<file path="config.mk">
export PLATFORM = asap7
export DESIGN_NAME = mac_bram_sequencer
export DESIGN_NICKNAME = d
export VERILOG_FILES = /design/src/rtl/mac_bram_sequencer.sv
export SDC_FILE = /design/constraint.sdc
export NUM_CORES = 1
export LEC_CHECK = 0
export BUFFER_PORTS_ARGS = -buffer_cell BUFx2_ASAP7_75t_R
export CAP_MARGIN = 5
export CORE_MARGIN = 1.2
export CORE_UTILIZATION = 59
export CORNER = WC
export DETAILED_ROUTE_END_ITERATION = 10
export PLACE_DENSITY_LB_ADDON = 0.25
export SLEW_MARGIN = 20
export SYNTH_ARGS = -nofsm -noshare
export SYNTH_HDL_FRONTEND = slang
export SYNTH_SLANG_ARGS = --single-unit
</file>
<file path="constraint.sdc">
# times in ps, capacitances in fF
create_clock -name clk_i -period 700 [get_ports clk_i]
set_clock_uncertainty 5 [all_clocks]
set_input_delay 70 -clock clk_i [delete_from_list [all_inputs] [get_ports clk_i]]
set_output_delay 70 -clock clk_i [all_outputs]
set_load 5 [all_outputs]
</file>
<file path="src/rtl/mac_bram_sequencer.sv">
// Sequencer for a BRAM-fed MAC: walks operand addresses, waits out the registered BRAM read,
// captures each result into a result BRAM and keeps a wide running sum of all results.
module mac_bram_sequencer #(
  parameter int unsigned AddrW = 8,
  parameter int unsigned ResW  = 50,
  parameter int unsigned AccW  = 58
) (
  input  logic             clk_i,
  input  logic             rst_ni,
  input  logic             start_i,
  input  logic [AddrW-1:0] len_i,
  input  logic [AddrW-1:0] rd_base_i,
  input  logic [AddrW-1:0] wr_base_i,
  input  logic [ResW-1:0]  mac_result_i,
  output logic [AddrW-1:0] rd_addr_o,
  output logic             wr_en_o,
  output logic [AddrW-1:0] wr_addr_o,
  output logic [15:0]      wr_data_o,
  output logic [AccW-1:0]  acc_out_o,
  output logic             busy_o,
  output logic             done_o
);

  typedef enum logic [1:0] {StIdle, StWait, StCapt} state_e;

  state_e           state_q, state_d;
  logic [AddrW-1:0] rd_addr_q, rd_addr_d;
  logic [AddrW-1:0] idx_q, idx_d;
  logic [AddrW-1:0] len_q, len_d;
  logic [AddrW-1:0] wr_base_q, wr_base_d;
  logic [AddrW-1:0] wr_addr_q, wr_addr_d;
  logic [15:0]      wr_data_q, wr_data_d;
  logic [AccW-1:0]  acc_q, acc_d;
  logic             wr_en_q, wr_en_d;
  logic             busy_q, busy_d;
  logic             done_q, done_d;

  always_comb begin
    state_d   = state_q;
    rd_addr_d = rd_addr_q;
    idx_d     = idx_q;
    len_d     = len_q;
    wr_base_d = wr_base_q;
    wr_addr_d = wr_addr_q;
    wr_data_d = wr_data_q;
    acc_d     = acc_q;
    wr_en_d   = 1'b0;
    busy_d    = busy_q;
    done_d    = 1'b0;
    case (state_q)
      StIdle: begin
        if (start_i) begin
          acc_d = '0;
          if (len_i != '0) begin
            rd_addr_d = rd_base_i;
            idx_d     = '0;
            len_d     = len_i;
            wr_base_d = wr_base_i;
            busy_d    = 1'b1;
            state_d   = StWait;
          end else begin
            done_d = 1'b1;
          end
        end
      end
      // Operand BRAMs register their outputs on this edge.
      StWait: state_d = StCapt;
      StCapt: begin
        acc_d     = acc_q + AccW'(mac_result_i);
        wr_en_d   = 1'b1;
        wr_addr_d = wr_base_q + idx_q;
        wr_data_d = mac_result_i[15:0];
        if (idx_q == len_q - AddrW'(1)) begin
          done_d  = 1'b1;
          busy_d  = 1'b0;
          state_d = StIdle;
        end else begin
          idx_d     = idx_q + AddrW'(1);
          rd_addr_d = rd_addr_q + AddrW'(1);
          state_d   = StWait;
        end
      end
      default: state_d = StIdle;
    endcase
  end

  always_ff @(posedge clk_i or negedge rst_ni) begin
    if (!rst_ni) begin
      state_q   <= StIdle;
      rd_addr_q <= '0;
      idx_q     <= '0;
      len_q     <= '0;
      wr_base_q <= '0;
      wr_addr_q <= '0;
      wr_data_q <= '0;
      acc_q     <= '0;
      wr_en_q   <= 1'b0;
      busy_q    <= 1'b0;
      done_q    <= 1'b0;
    end else begin
      state_q   <= state_d;
      rd_addr_q <= rd_addr_d;
      idx_q     <= idx_d;
      len_q     <= len_d;
      wr_base_q <= wr_base_d;
      wr_addr_q <= wr_addr_d;
      wr_data_q <= wr_data_d;
      acc_q     <= acc_d;
      wr_en_q   <= wr_en_d;
      busy_q    <= busy_d;
      done_q    <= done_d;
    end
  end

  assign rd_addr_o = rd_addr_q;
  assign wr_en_o   = wr_en_q;
  assign wr_addr_o = wr_addr_q;
  assign wr_data_o = wr_data_q;
  assign acc_out_o = acc_q;
  assign busy_o    = busy_q;
  assign done_o    = done_q;

endmodule

</file>
==> metrics.yaml, run 1 <==
status: "complete, no violations"
power.leakage_uw: 1.87
gr-total-overflow: 0
yosysTopAreaCell: "DFFASRHQNx1"
critPathBufInv: 1
viasPerCell: 7.58
netlist_top_cells_area: "DFFASRHQNx1, AO21x1, XNOR2x2, AND2x2, AND3x1"
syn_avg_cell_area_um2: 0.127
io_pins: 170
num_vias: 12612
die_height_um: 18.4
path_max_fanout: 5
crit_required_ps: 788
drive_gt1_share_pct: 41.7
cts_sinks: 119
netSwitchingFraction_pct: 46.1
die_area_um2: 339
fp-row-count: 58
gp_congestion: 0.577
wl_m2_um: 1250
fin_crit_sh_pct: 97.9
wl_per_cell_um: 2.21
die_w_um: 18.4
rsz0062_at_grt: "false"
cts-root-buf: "BUFx4"
setup.worst_path.end_class: "register"
start_util_pct: 60.7
port_buffers: 169
reg2reg_from: "acc_out_o[0]$_DFFE_PN0P_"
synth-async-reset-ratio_pct: 100
p_int_uw: 712
worstSetupStartpointType: "register"
slew_headroom_pct: 31.2
finalWirelength_um: 3680
rrSetupSlack_ps: 15
p_comb_share_pct: 64.2
cts_tree: "done"
power_density_nw_per_um2: 7280
worstMarginPinSlew_ps: 220
fmaxAchievable_mhz: 1460
synthCells: 1192
core_um2: 249
syn-cell-area_um2: 151
period_needed_ps: 685
whs_ps: 3.21
yosys.cell_count.top_type: "AO21x1"
cts-buffers-inserted: 17
grt_pass1_wl_um: 5720
worstRegToRegCells: 13
flow.area_growth_from_synthesis_pct: 20.3
critical_path.cell_chain: "INVx2 > AND2x2 > FAx1 > MAJx2 > MAJx2 > OAI21x1 > AO22x2 > AO221x2 > AOI211x1 > OA21x2 > XNOR2x2 > OAI21x1 > OA21x2"
synth_cell_types: 50
r2r-end: "acc_out_o[46]$_DFFE_PN0P_"
critPathLaunch: "acc_out_o[0]$_DFFE_PN0P_"
grt_max_degree: 72
cp.depth: 13
peakVddDrop_uv: 2940
synth_top_area_share_pct: 29.8
drt-initial-drc-count: 290
ant_nets: 0
finalSetupViolations: 0
drt_pass1_iterations: 4
gr-usage-all-layers_pct: 12.7
worstPathArrival_ps: 773
m4WireLength_um: 473
critPathSlowestCell: "DFFASRHQNx1"
ys.flop_type: "DFFASRHQNx1"
critical_path.max_stage_delay_ps: 99
clkPwrFrac_pct: 13.7
diodes: 0
final.setup.tns_ps: 0
h-tree-depth: 4
final_nets: 1619
hold_class: "input port to register"
yosys_warnings: 1
wl_m3_um: 1840
grt_pass1_vias: 11529
endpoint: "acc_out_o[46]$_DFFE_PN0P_"
post-dp-hpwl_um: 2770
fillers: 1292
path_clk_slew_ps: 28
maxSlewViolCount: 0
switching_power_uw: 612
critical-path-top-delay-family: "compound AO/OA/AOI/OAI gates"
clock_path_buffers: 2
synth_seq_cells: 119
crit_type: "register to register"
drc_errors: 0
pwr-share-seq_pct: 22.1
hold_viol: 0
synth_common_cells: "AO21x1, INVx1, DFFASRHQNx1"
clk_latency_ps: 130
synth-seq-area-share_pct: 29.8
drv_cap: 0
how the worst min path moves through the flow:
stage | start | endpoint | depth (start not counted)
after floorplan | rst_ni | acc_out_o[0]$_DFFE_PN0P_ | 0
after global placement | acc_out_o[47]$_DFFE_PN0P_ | acc_out_o[47]$_DFFE_PN0P_ | 1
after detailed placement | acc_out_o[47]$_DFFE_PN0P_ | acc_out_o[47]$_DFFE_PN0P_ | 1
after CTS | mac_result_i[4] | wr_data_o[4]$_DFFE_PN0P_ | 3
after global routing | mac_result_i[5] | wr_data_o[5]$_DFFE_PN0P_ | 3
final | mac_result_i[5] | wr_data_o[5]$_DFFE_PN0P_ | 3
registers in the layout (all words and copies together), names as in the netlist:
name	count
rd_addr_o	8
done_o	1
wr_data_o	16
wr_en_o	1
wr_addr_o	8
state_q	2
wr_base_q	8
idx_q	8
len_q	8
busy_o	1
acc_out_o	58
kinds of logic (layout without fill, tap and decap cells):
logic type | Yosys count | count (layout) | synth area share [%]
flip-flops | 119 | 119 | 29.8
buffers and inverters | 183 | 421 | 6.39
other | 1 | 119 | 0.0289
adder cells (fa/ha/maj) | 29 | 29 | 2.85
AND/OR/NAND/NOR | 382 | 382 | 23.0
XOR/XNOR | 101 | 101 | 10.8
AO/OA/AOI/OAI | 377 | 377 | 27.1
power groups by stage:
stage               combinational, uW  clock, uW  sequential, uW
floorplan                         698          0             289
global placement                  831          0             293
detailed placement                838          0             294
CTS                               845        182             292
global route                      885        188             297
finish                            851        182             292
metal layers:
layer / share of wire (%) / vias up / GRT usage [%]
M1: - / 4650 / -
M2: 34 / 6855 / 28.9
M3: 50 / 987 / 26.4
M4: 13 / 118 / 3.92
M5: 3.0 / 2 / 2.86
M6: 0.027 / 0 / 0
M7: 0 / - / 0
placed cells by master, fill, tap and decap left out, types with 8 or more instances in the layout:
master       count
AND2x2         115
AND3x1          83
AND4x1          12
AO21x1         163
AO221x1         18
AO32x1          15
AOI21x1         22
BUFx10          16
BUFx2          238
DFFASRHQNx1    119
INVx1          126
INVx2           14
MAJx2           22
NAND2x1         58
NOR2x1          38
OA211x2         24
OA21x2          47
OAI21x1         54
OR2x2           30
OR3x1           18
OR4x1            8
TIEHIx1        119
XNOR2x2         82
XOR2x2          14
cell type report:
cell class	count	area (um^2)	area share (%)
inverters	143	6.58	3.61
repair buffers	246	18.3	10.0
clock buffers	17	3.37	1.85
multi-input cells	889	96.5	53.0
tie cells	119	5.21	2.86
well taps	116	3.38	1.86
clock inverters	15	3.60	1.98
flip-flops and latches	119	45.1	24.8
tightest hold or removal path: cells and delay by family:
kind            cells  cell delay, ps
buf+inv             1              34
simple gates        1              30
compound gates      1              28
metrics by stage:
step | area, um^2 | util [%] | setup slack [ps] | total power (uW) | cells
4_1_cts | 181 | 72.8 | 6.45 | 1320 | 1657
5_1_grt | 182 | 73.0 | 3.24 | 1370 | 1664
3_3_place_gp | 171 | 68.5 | 31.0 | 1120 | 1576
3_5_place_dp | 171 | 68.5 | 18.4 | 1130 | 1576
2_1_floorplan | 157 | - | 4.49 | 987 | 1310
6_report | 182 | 73.0 | 14.8 | 1330 | 1664
what timing repair did:
action	4_1_cts	5_1_grt
gates resized for setup	0	1
setup buffers	0	1
endpoints found under the setup margin	0	5
endpoints found under the hold margin	103	11
hold buffers	49	6
Note: power is estimated with default switching activity, not from simulation.
==> run 2: changes to the inputs <==
- CORE_ASPECT_RATIO: default -> 1.25
==> run 2 against run 1 <==
Combinational power hardly changed; critical path type unchanged; design area is 0.42% lower; wire length is 1.4% lower; setup slack better by 6.0 ps; fmax is 0.88% higher; sequential share of layout area is 0.11 points higher.
==> metrics.yaml, run 2 (synthesized netlist as in run 1, its figures left out) <==
clock_path_buffers: 2  # unchanged
power.leakage_uw: 1.88  # +0.35%
wl_per_cell_um: 2.16  # -2.4%
slew_headroom_pct: 21.9  # -9.4 points
largest_register_ffs: 58  # unchanged
whs_ps: 7.67  # +4.46 ps
num_vias: 12468  # -1.1%
final.setup.tns_ps: 0  # unchanged
gr-usage-all-layers_pct: 12.8  # +0.075 points
cts_sinks: 119  # unchanged
die_w_um: 16.7  # -9.2%
p_int_uw: 714  # +0.29%
wl_m3_um: 1940  # +5.4%
netSwitchingFraction_pct: 45.5  # -0.66 points
fmaxAchievable_mhz: 1470  # +0.88%
status: "complete, no violations"
setup.worst_path.end_class: "register"
m4WireLength_um: 358  # -24%
io_pins: 170  # unchanged
multi_input_area_um2: 96.5  # unchanged
core_um2: 250  # +0.29%
port_buffers: 169  # unchanged
drv_cap: 0  # unchanged
viasPerCell: 7.42  # -2.1%
start_util_pct: 60.5  # -0.18 points
period_needed_ps: 679  # -5.97 ps
clk_latency_ps: 126  # -4 ps
crit_required_ps: 787  # about the same
grt_pass1_wl_um: 5680  # -0.77%
layout.cells.non_filler: 1681  # +1.0%
cts_resized: 0  # unchanged
fillers: 1334  # +3.3%
maxSlewViolCount: 0  # unchanged
die_area_um2: 340  # +0.15%
path_max_fanout: 5  # unchanged
worstPathArrival_ps: 767  # -6 ps
drt-initial-drc-count: 385  # +33%
grt_pass1_vias: 11608  # +0.69%
switching_power_uw: 597  # -2.3%
fin_area_um2: 181  # -0.42%
clkPwrFrac_pct: 13.0  # -0.7 points
diodes: 0  # unchanged
drt_pass1_iterations: 4  # unchanged
seqCellArea_um2: 45.1  # unchanged
flow.area_growth_from_synthesis_pct: 19.8
fin_crit_sh_pct: 97.0  # -0.85 points
grt_max_degree: 80  # +11%
fp-row-count: 65  # +12%
gr-total-overflow: 0  # unchanged
finalSetupViolations: 0  # unchanged
cts-root-buf: "BUFx4"
peakVddDrop_uv: 2280  # -23%
drive_gt1_share_pct: 41.8  # +0.048 points
worstMarginPinSlew_ps: 250  # +29.9 ps
place_area_um2: 171  # about the same
hold_class: "input port to register"
final_nets: 1623  # +0.25%
pwr-share-seq_pct: 22.3  # +0.2 points
gp_congestion: 0.616  # +6.6%
ant_nets: 0  # unchanged
die_height_um: 20.3  # +10%
total_power_uw: 1310  # -0.93%
worstSetupStartpointType: "register"
wl_m2_um: 1200  # -4.4%
drc_errors: 0  # unchanged
cts_tree: "done"
h-tree-depth: 4  # unchanged
p_comb_share_pct: 64.6  # +0.4 points
power_density_nw_per_um2: 7240  # -0.50%
rsz0062_at_grt: "false"
crit_type: "register to register"
post-dp-hpwl_um: 2760  # -0.18%
path_clk_slew_ps: 23  # -5 ps
dp_cells: 1587  # +0.70%
final_common_cell: "BUFx2"
finalWirelength_um: 3620  # -1.4%
hold_viol: 0  # unchanged
cts-buffers-inserted: 17  # unchanged
final_cell_mix: "BUFx2, AO21x1, INVx1"
==> run 2: cell count changes in the layout (fill, tap and decap cells not counted), sizes merged <==
cell / before / now
INV: 149 / 154
BUF: 263 / 269
CKINVDC: 9 / 1
==> run 2: worst max-delay path, stage by stage (launching register included) <==
cell and delay [ps]:
DFFASRHQNx1 92, INVx1 26, AND2x2 39, FAx1 43
MAJx2 52, MAJx2 42, OAI21x1 21, AO22x2 46
AO221x2 71, AOI211x1 42, OA21x2 50, XNOR2x2 57
OAI21x1 18, OA21x2 38
==> run 2: per-layer routing <==
layer | global-route usage, % | vias up | part of all wire, %
M1 | - | 4658 | -
M2 | 27.2 | 6879 | 33
M3 | 28.4 | 806 | 53
M4 | 2.99 | 125 | 9.9
M5 | 3.25 | 0 | 3.5
M6 | 0 | 0 | 0
M7 | 0 | - | 0
==> run 2: power by group through the flow <==
stage                     Sequential (uW)  Clock [uW]  Combinational, uW
after floorplan                       289           0                698
after global placement                294           0                829
after detailed placement              295           0                835
after CTS                             293         171                843
after global routing                  298         177                883
final                                 293         171                849
==> run 2: final cells by class <==
| cell class | count | area share [%] |
|---|---|---|
| clock inverters | 12 | 0.748 |
| well taps | 130 | 2.09 |
| multi-input cells | 889 | 53.3 |
| clock buffers | 19 | 2.07 |
| tie cells | 119 | 2.87 |
| flip-flops and latches | 119 | 24.9 |
| repair buffers | 250 | 10.5 |
| inverters | 143 | 3.62 |
==> run 2: timing repair <==
item | 4_1_cts | 5_1_grt
endpoints found under the hold margin | 111 | 28
hold buffers | 48 | 12
setup buffers | 0 | 1
setup endpoints to repair | 0 | 6
==> run 2: metrics by stage <==
step | util (%) | worst slack [ps]
2_1_floorplan | - | 4.49
3_3_place_gp | 68.4 | 24.2
3_5_place_dp | 68.4 | 17.1
4_1_cts | 71.8 | 9.99
5_1_grt | 72.4 | 3.42
6_report | 72.4 | 20.8
==> run 2: path summary, 6_finish.rpt <==
kind	start	endpoint	slack, ps	cells past startpoint
worst max-delay path	acc_out_o[0]$_DFFE_PN0P_	acc_out_o[46]$_DFFE_PN0P_	21	13
worst min-delay path	start_i	done_o$_DFF_PN0_	8	3
worst max register to register	acc_out_o[0]$_DFFE_PN0P_	acc_out_o[46]$_DFFE_PN0P_	21	13
worst min register to register	acc_out_o[47]$_DFFE_PN0P_	acc_out_o[47]$_DFFE_PN0P_	81	1
max in group asynchronous	rst_ni	idx_q[6]$_DFFE_PN0P_	465	7
min in group asynchronous	rst_ni	acc_out_o[7]$_DFFE_PN0P_	25	5
==> run 3: changes to the inputs <==
==> constraint.sdc (replaced) <==
# times in ps, capacitances in fF
create_clock -name clk_i -period 700 [get_ports clk_i]
set_clock_uncertainty 5 [all_clocks]
set_input_delay 175 -clock clk_i [delete_from_list [all_inputs] [get_ports clk_i]]
set_output_delay 175 -clock clk_i [all_outputs]
set_load 5 [all_outputs]
==> run 3 against run 2 <==
Final cell count up 2.0%; non-clock buffer count up 33; critical endpoint unchanged; flip-flop and latch count unchanged; combinational power up 4.0%; worst hold slack better by 60 ps; sequential share of layout area down 0.30 points; largest cell class unchanged; wire length up 0.91%; fmax up 0.87%; sequential power about the same; core utilization up 0.88 points; design area up 1.2%; setup slack better by 5.8 ps.
==> metrics.yaml, run 3 (synthesized netlist as in run 1, its figures left out) <==
die_height_um: 20.3  # unchanged
num_vias: 12614  # +1.2%
critical_path.max_stage_delay_ps: 96  # +4 ps
power.leakage_uw: 1.93  # +3.0%
critPathSlowestCell: "DFFASRHQNx1"
final_nets: 1656  # +2.0%
die_w_um: 16.7  # unchanged
path_clk_slew_ps: 22  # about the same
maxSlewViolCount: 0  # unchanged
fillers: 1304  # -2.2%
io_pins: 170  # unchanged
gr-total-overflow: 0  # unchanged
gr-usage-all-layers_pct: 13.0  # +0.25 points
viasPerCell: 7.36  # -0.83%
power_density_nw_per_um2: 7360  # +1.6%
final_cell_mix: "BUFx2, AO21x1, INVx1"
status: "complete, no violations"
slew_headroom_pct: 29.1  # +7.3 points
drt-initial-drc-count: 276  # -28%
crit_required_ps: 789  # +2 ps
start_util_pct: 60.5  # unchanged
cts_sinks: 119  # unchanged
rrSetupSlack_ps: 27  # +6 ps
dp_cells: 1681  # +5.9%
cts-root-buf: "BUFx4"
cts_resized: 0  # unchanged
flow.area_growth_from_synthesis_pct: 21.2
wl_per_cell_um: 2.13  # -1.1%
fmaxAchievable_mhz: 1490  # +0.87%
final_common_cell: "BUFx2"
critPathBufInv: 1  # unchanged
die_area_um2: 340  # unchanged
post-dp-hpwl_um: 2860  # +3.5%
clock_path_buffers: 2  # unchanged
fp-row-count: 65  # unchanged
clk_latency_ps: 126  # about the same
drc_errors: 0  # unchanged
grt_pass1_wl_um: 5800  # +2.2%
hold_viol: 0  # unchanged
hold_class: "input port to async pin"
setup.worst_path.end_class: "register"
worstRegToRegCells: 13  # unchanged
port_buffers: 169  # unchanged
gp_congestion: 0.598  # -2.8%
cts-buffers-inserted: 17  # unchanged
ant_nets: 0  # unchanged
finalSetupViolations: 0  # unchanged
critical-path-top-delay-family: "compound AO/OA/AOI/OAI gates"
grt_pass1_vias: 11877  # +2.3%
crit_type: "register to register"
cts_tree: "done"
total_power_uw: 1350  # +2.8%
drive_gt1_share_pct: 43.0  # +1.2 points
r2r-end: "acc_out_o[46]$_DFFE_PN0P_"
layout.cells.non_filler: 1715  # +2.0%
drv_cap: 0  # unchanged
period_needed_ps: 673  # -5.84 ps
rsz0062_at_grt: "true"
worstMarginPinSlew_ps: 227  # -23.3 ps
grt_max_degree: 73  # -8.8%
core_um2: 250  # unchanged
diodes: 0  # unchanged
peakVddDrop_uv: 2540  # +11%
reg2reg_from: "acc_out_o[0]$_DFFE_PN0P_"
finalWirelength_um: 3660  # +0.91%
worstSetupStartpointType: "register"
critical_path.cell_chain: "INVx1 > AND2x2 > FAx1 > MAJx2 > MAJx2 > OAI21x1 > AO22x2 > AO221x2 > AOI211x1 > OA21x2 > XNOR2x2 > OAI21x1 > OA21x2"
worstPathArrival_ps: 763  # -4 ps
h-tree-depth: 4  # unchanged
fin_crit_sh_pct: 96.2  # -0.83 points
largest_register_ffs: 58  # unchanged
drt_pass1_iterations: 4  # unchanged
path_max_fanout: 5  # unchanged
-- run 3: cell types whose count changed in the layout (fill, tap and decap cells not counted), moves of 2 or more --
cell,before,now
BUFx6f,1,3
BUFx2,240,264
INVx4,7,3
BUFx16f,2,0
BUFx3,5,15
INVx3,2,5
-- run 3: timing repair --
item                       4_1_cts  5_1_grt
hold buffers                     0        0
setup endpoints to repair        0        1
setup buffers                    0        2
-- run 3: worst reg2reg max path, stage delays in order, from the launching register on --
cell	delay, ps
DFFASRHQNx1	96
INVx1	29
AND2x2	40
FAx1	44
MAJx2	54
MAJx2	40
OAI21x1	19
AO22x2	44
AO221x2	68
AOI211x1	40
OA21x2	48
XNOR2x2	58
OAI21x1	19
OA21x2	39
-- run 3: layout make-up --
type,count,area (um^2),area share [%]
inverter,143,6.56,3.58
tap,130,3.79,2.07
multi-input combinational,889,96.5,52.6
tie,119,5.21,2.84
clock buffer,23,4.27,2.33
clock inverter,9,0.787,0.429
sequential,119,45.1,24.6
timing repair buffer,283,21.2,11.6
-- run 3: power by group --
group / internal (uW) / switching, uW
combinational: 408 / 474
clock: 103 / 71.3
sequential: 237 / 56.1
total: 747 / 601
-- run 3: worst max path at each step --
stage	end	slack, ps	depth (start not counted)	startpoint
floorplan	acc_out_o[48]$_DFFE_PN0P_	5	12	mac_result_i[0]
detailed placement	acc_out_o[46]$_DFFE_PN0P_	-40	13	mac_result_i[0]
CTS	wr_addr_o[7]$_DFFE_PN0P_	23	15	wr_base_q[0]$_DFFE_PN0P_
global route	wr_addr_o[7]$_DFFE_PN0P_	-1	15	wr_base_q[0]$_DFFE_PN0P_
global placement	acc_out_o[46]$_DFFE_PN0P_	-35	13	mac_result_i[0]
finish	acc_out_o[46]$_DFFE_PN0P_	27	13	acc_out_o[0]$_DFFE_PN0P_
-- run 3: metrics by stage --
stage               setup TNS (ps)  hold WS (ps)  util [%]  setup WS, ps  cell area, um^2
floorplan                        0          75.7         -          5.09              157
global placement              -242          78.8      71.2         -34.8              178
detailed placement            -353          81.3      71.2         -40.0              178
CTS                              0          71.7      73.3          22.9              183
global route                 -1.44          65.9      73.3         -1.44              183
finish                           0          67.6      73.3          26.6              183
-- run 3: metal layers --
| layer | routed length [um] | vias up | global-route usage, % |
|---|---|---|---|
| M3 | 1940 | 887 | 28.9 |
| M2 | 1200 | 6869 | 27.8 |
| M4 | 385 | 131 | 3.00 |
| M5 | 132 | 2 | 3.29 |
| M7 | 0 | - | 0 |
| M6 | 0 | 0 | 0 |
| M1 | - | 4725 | - |
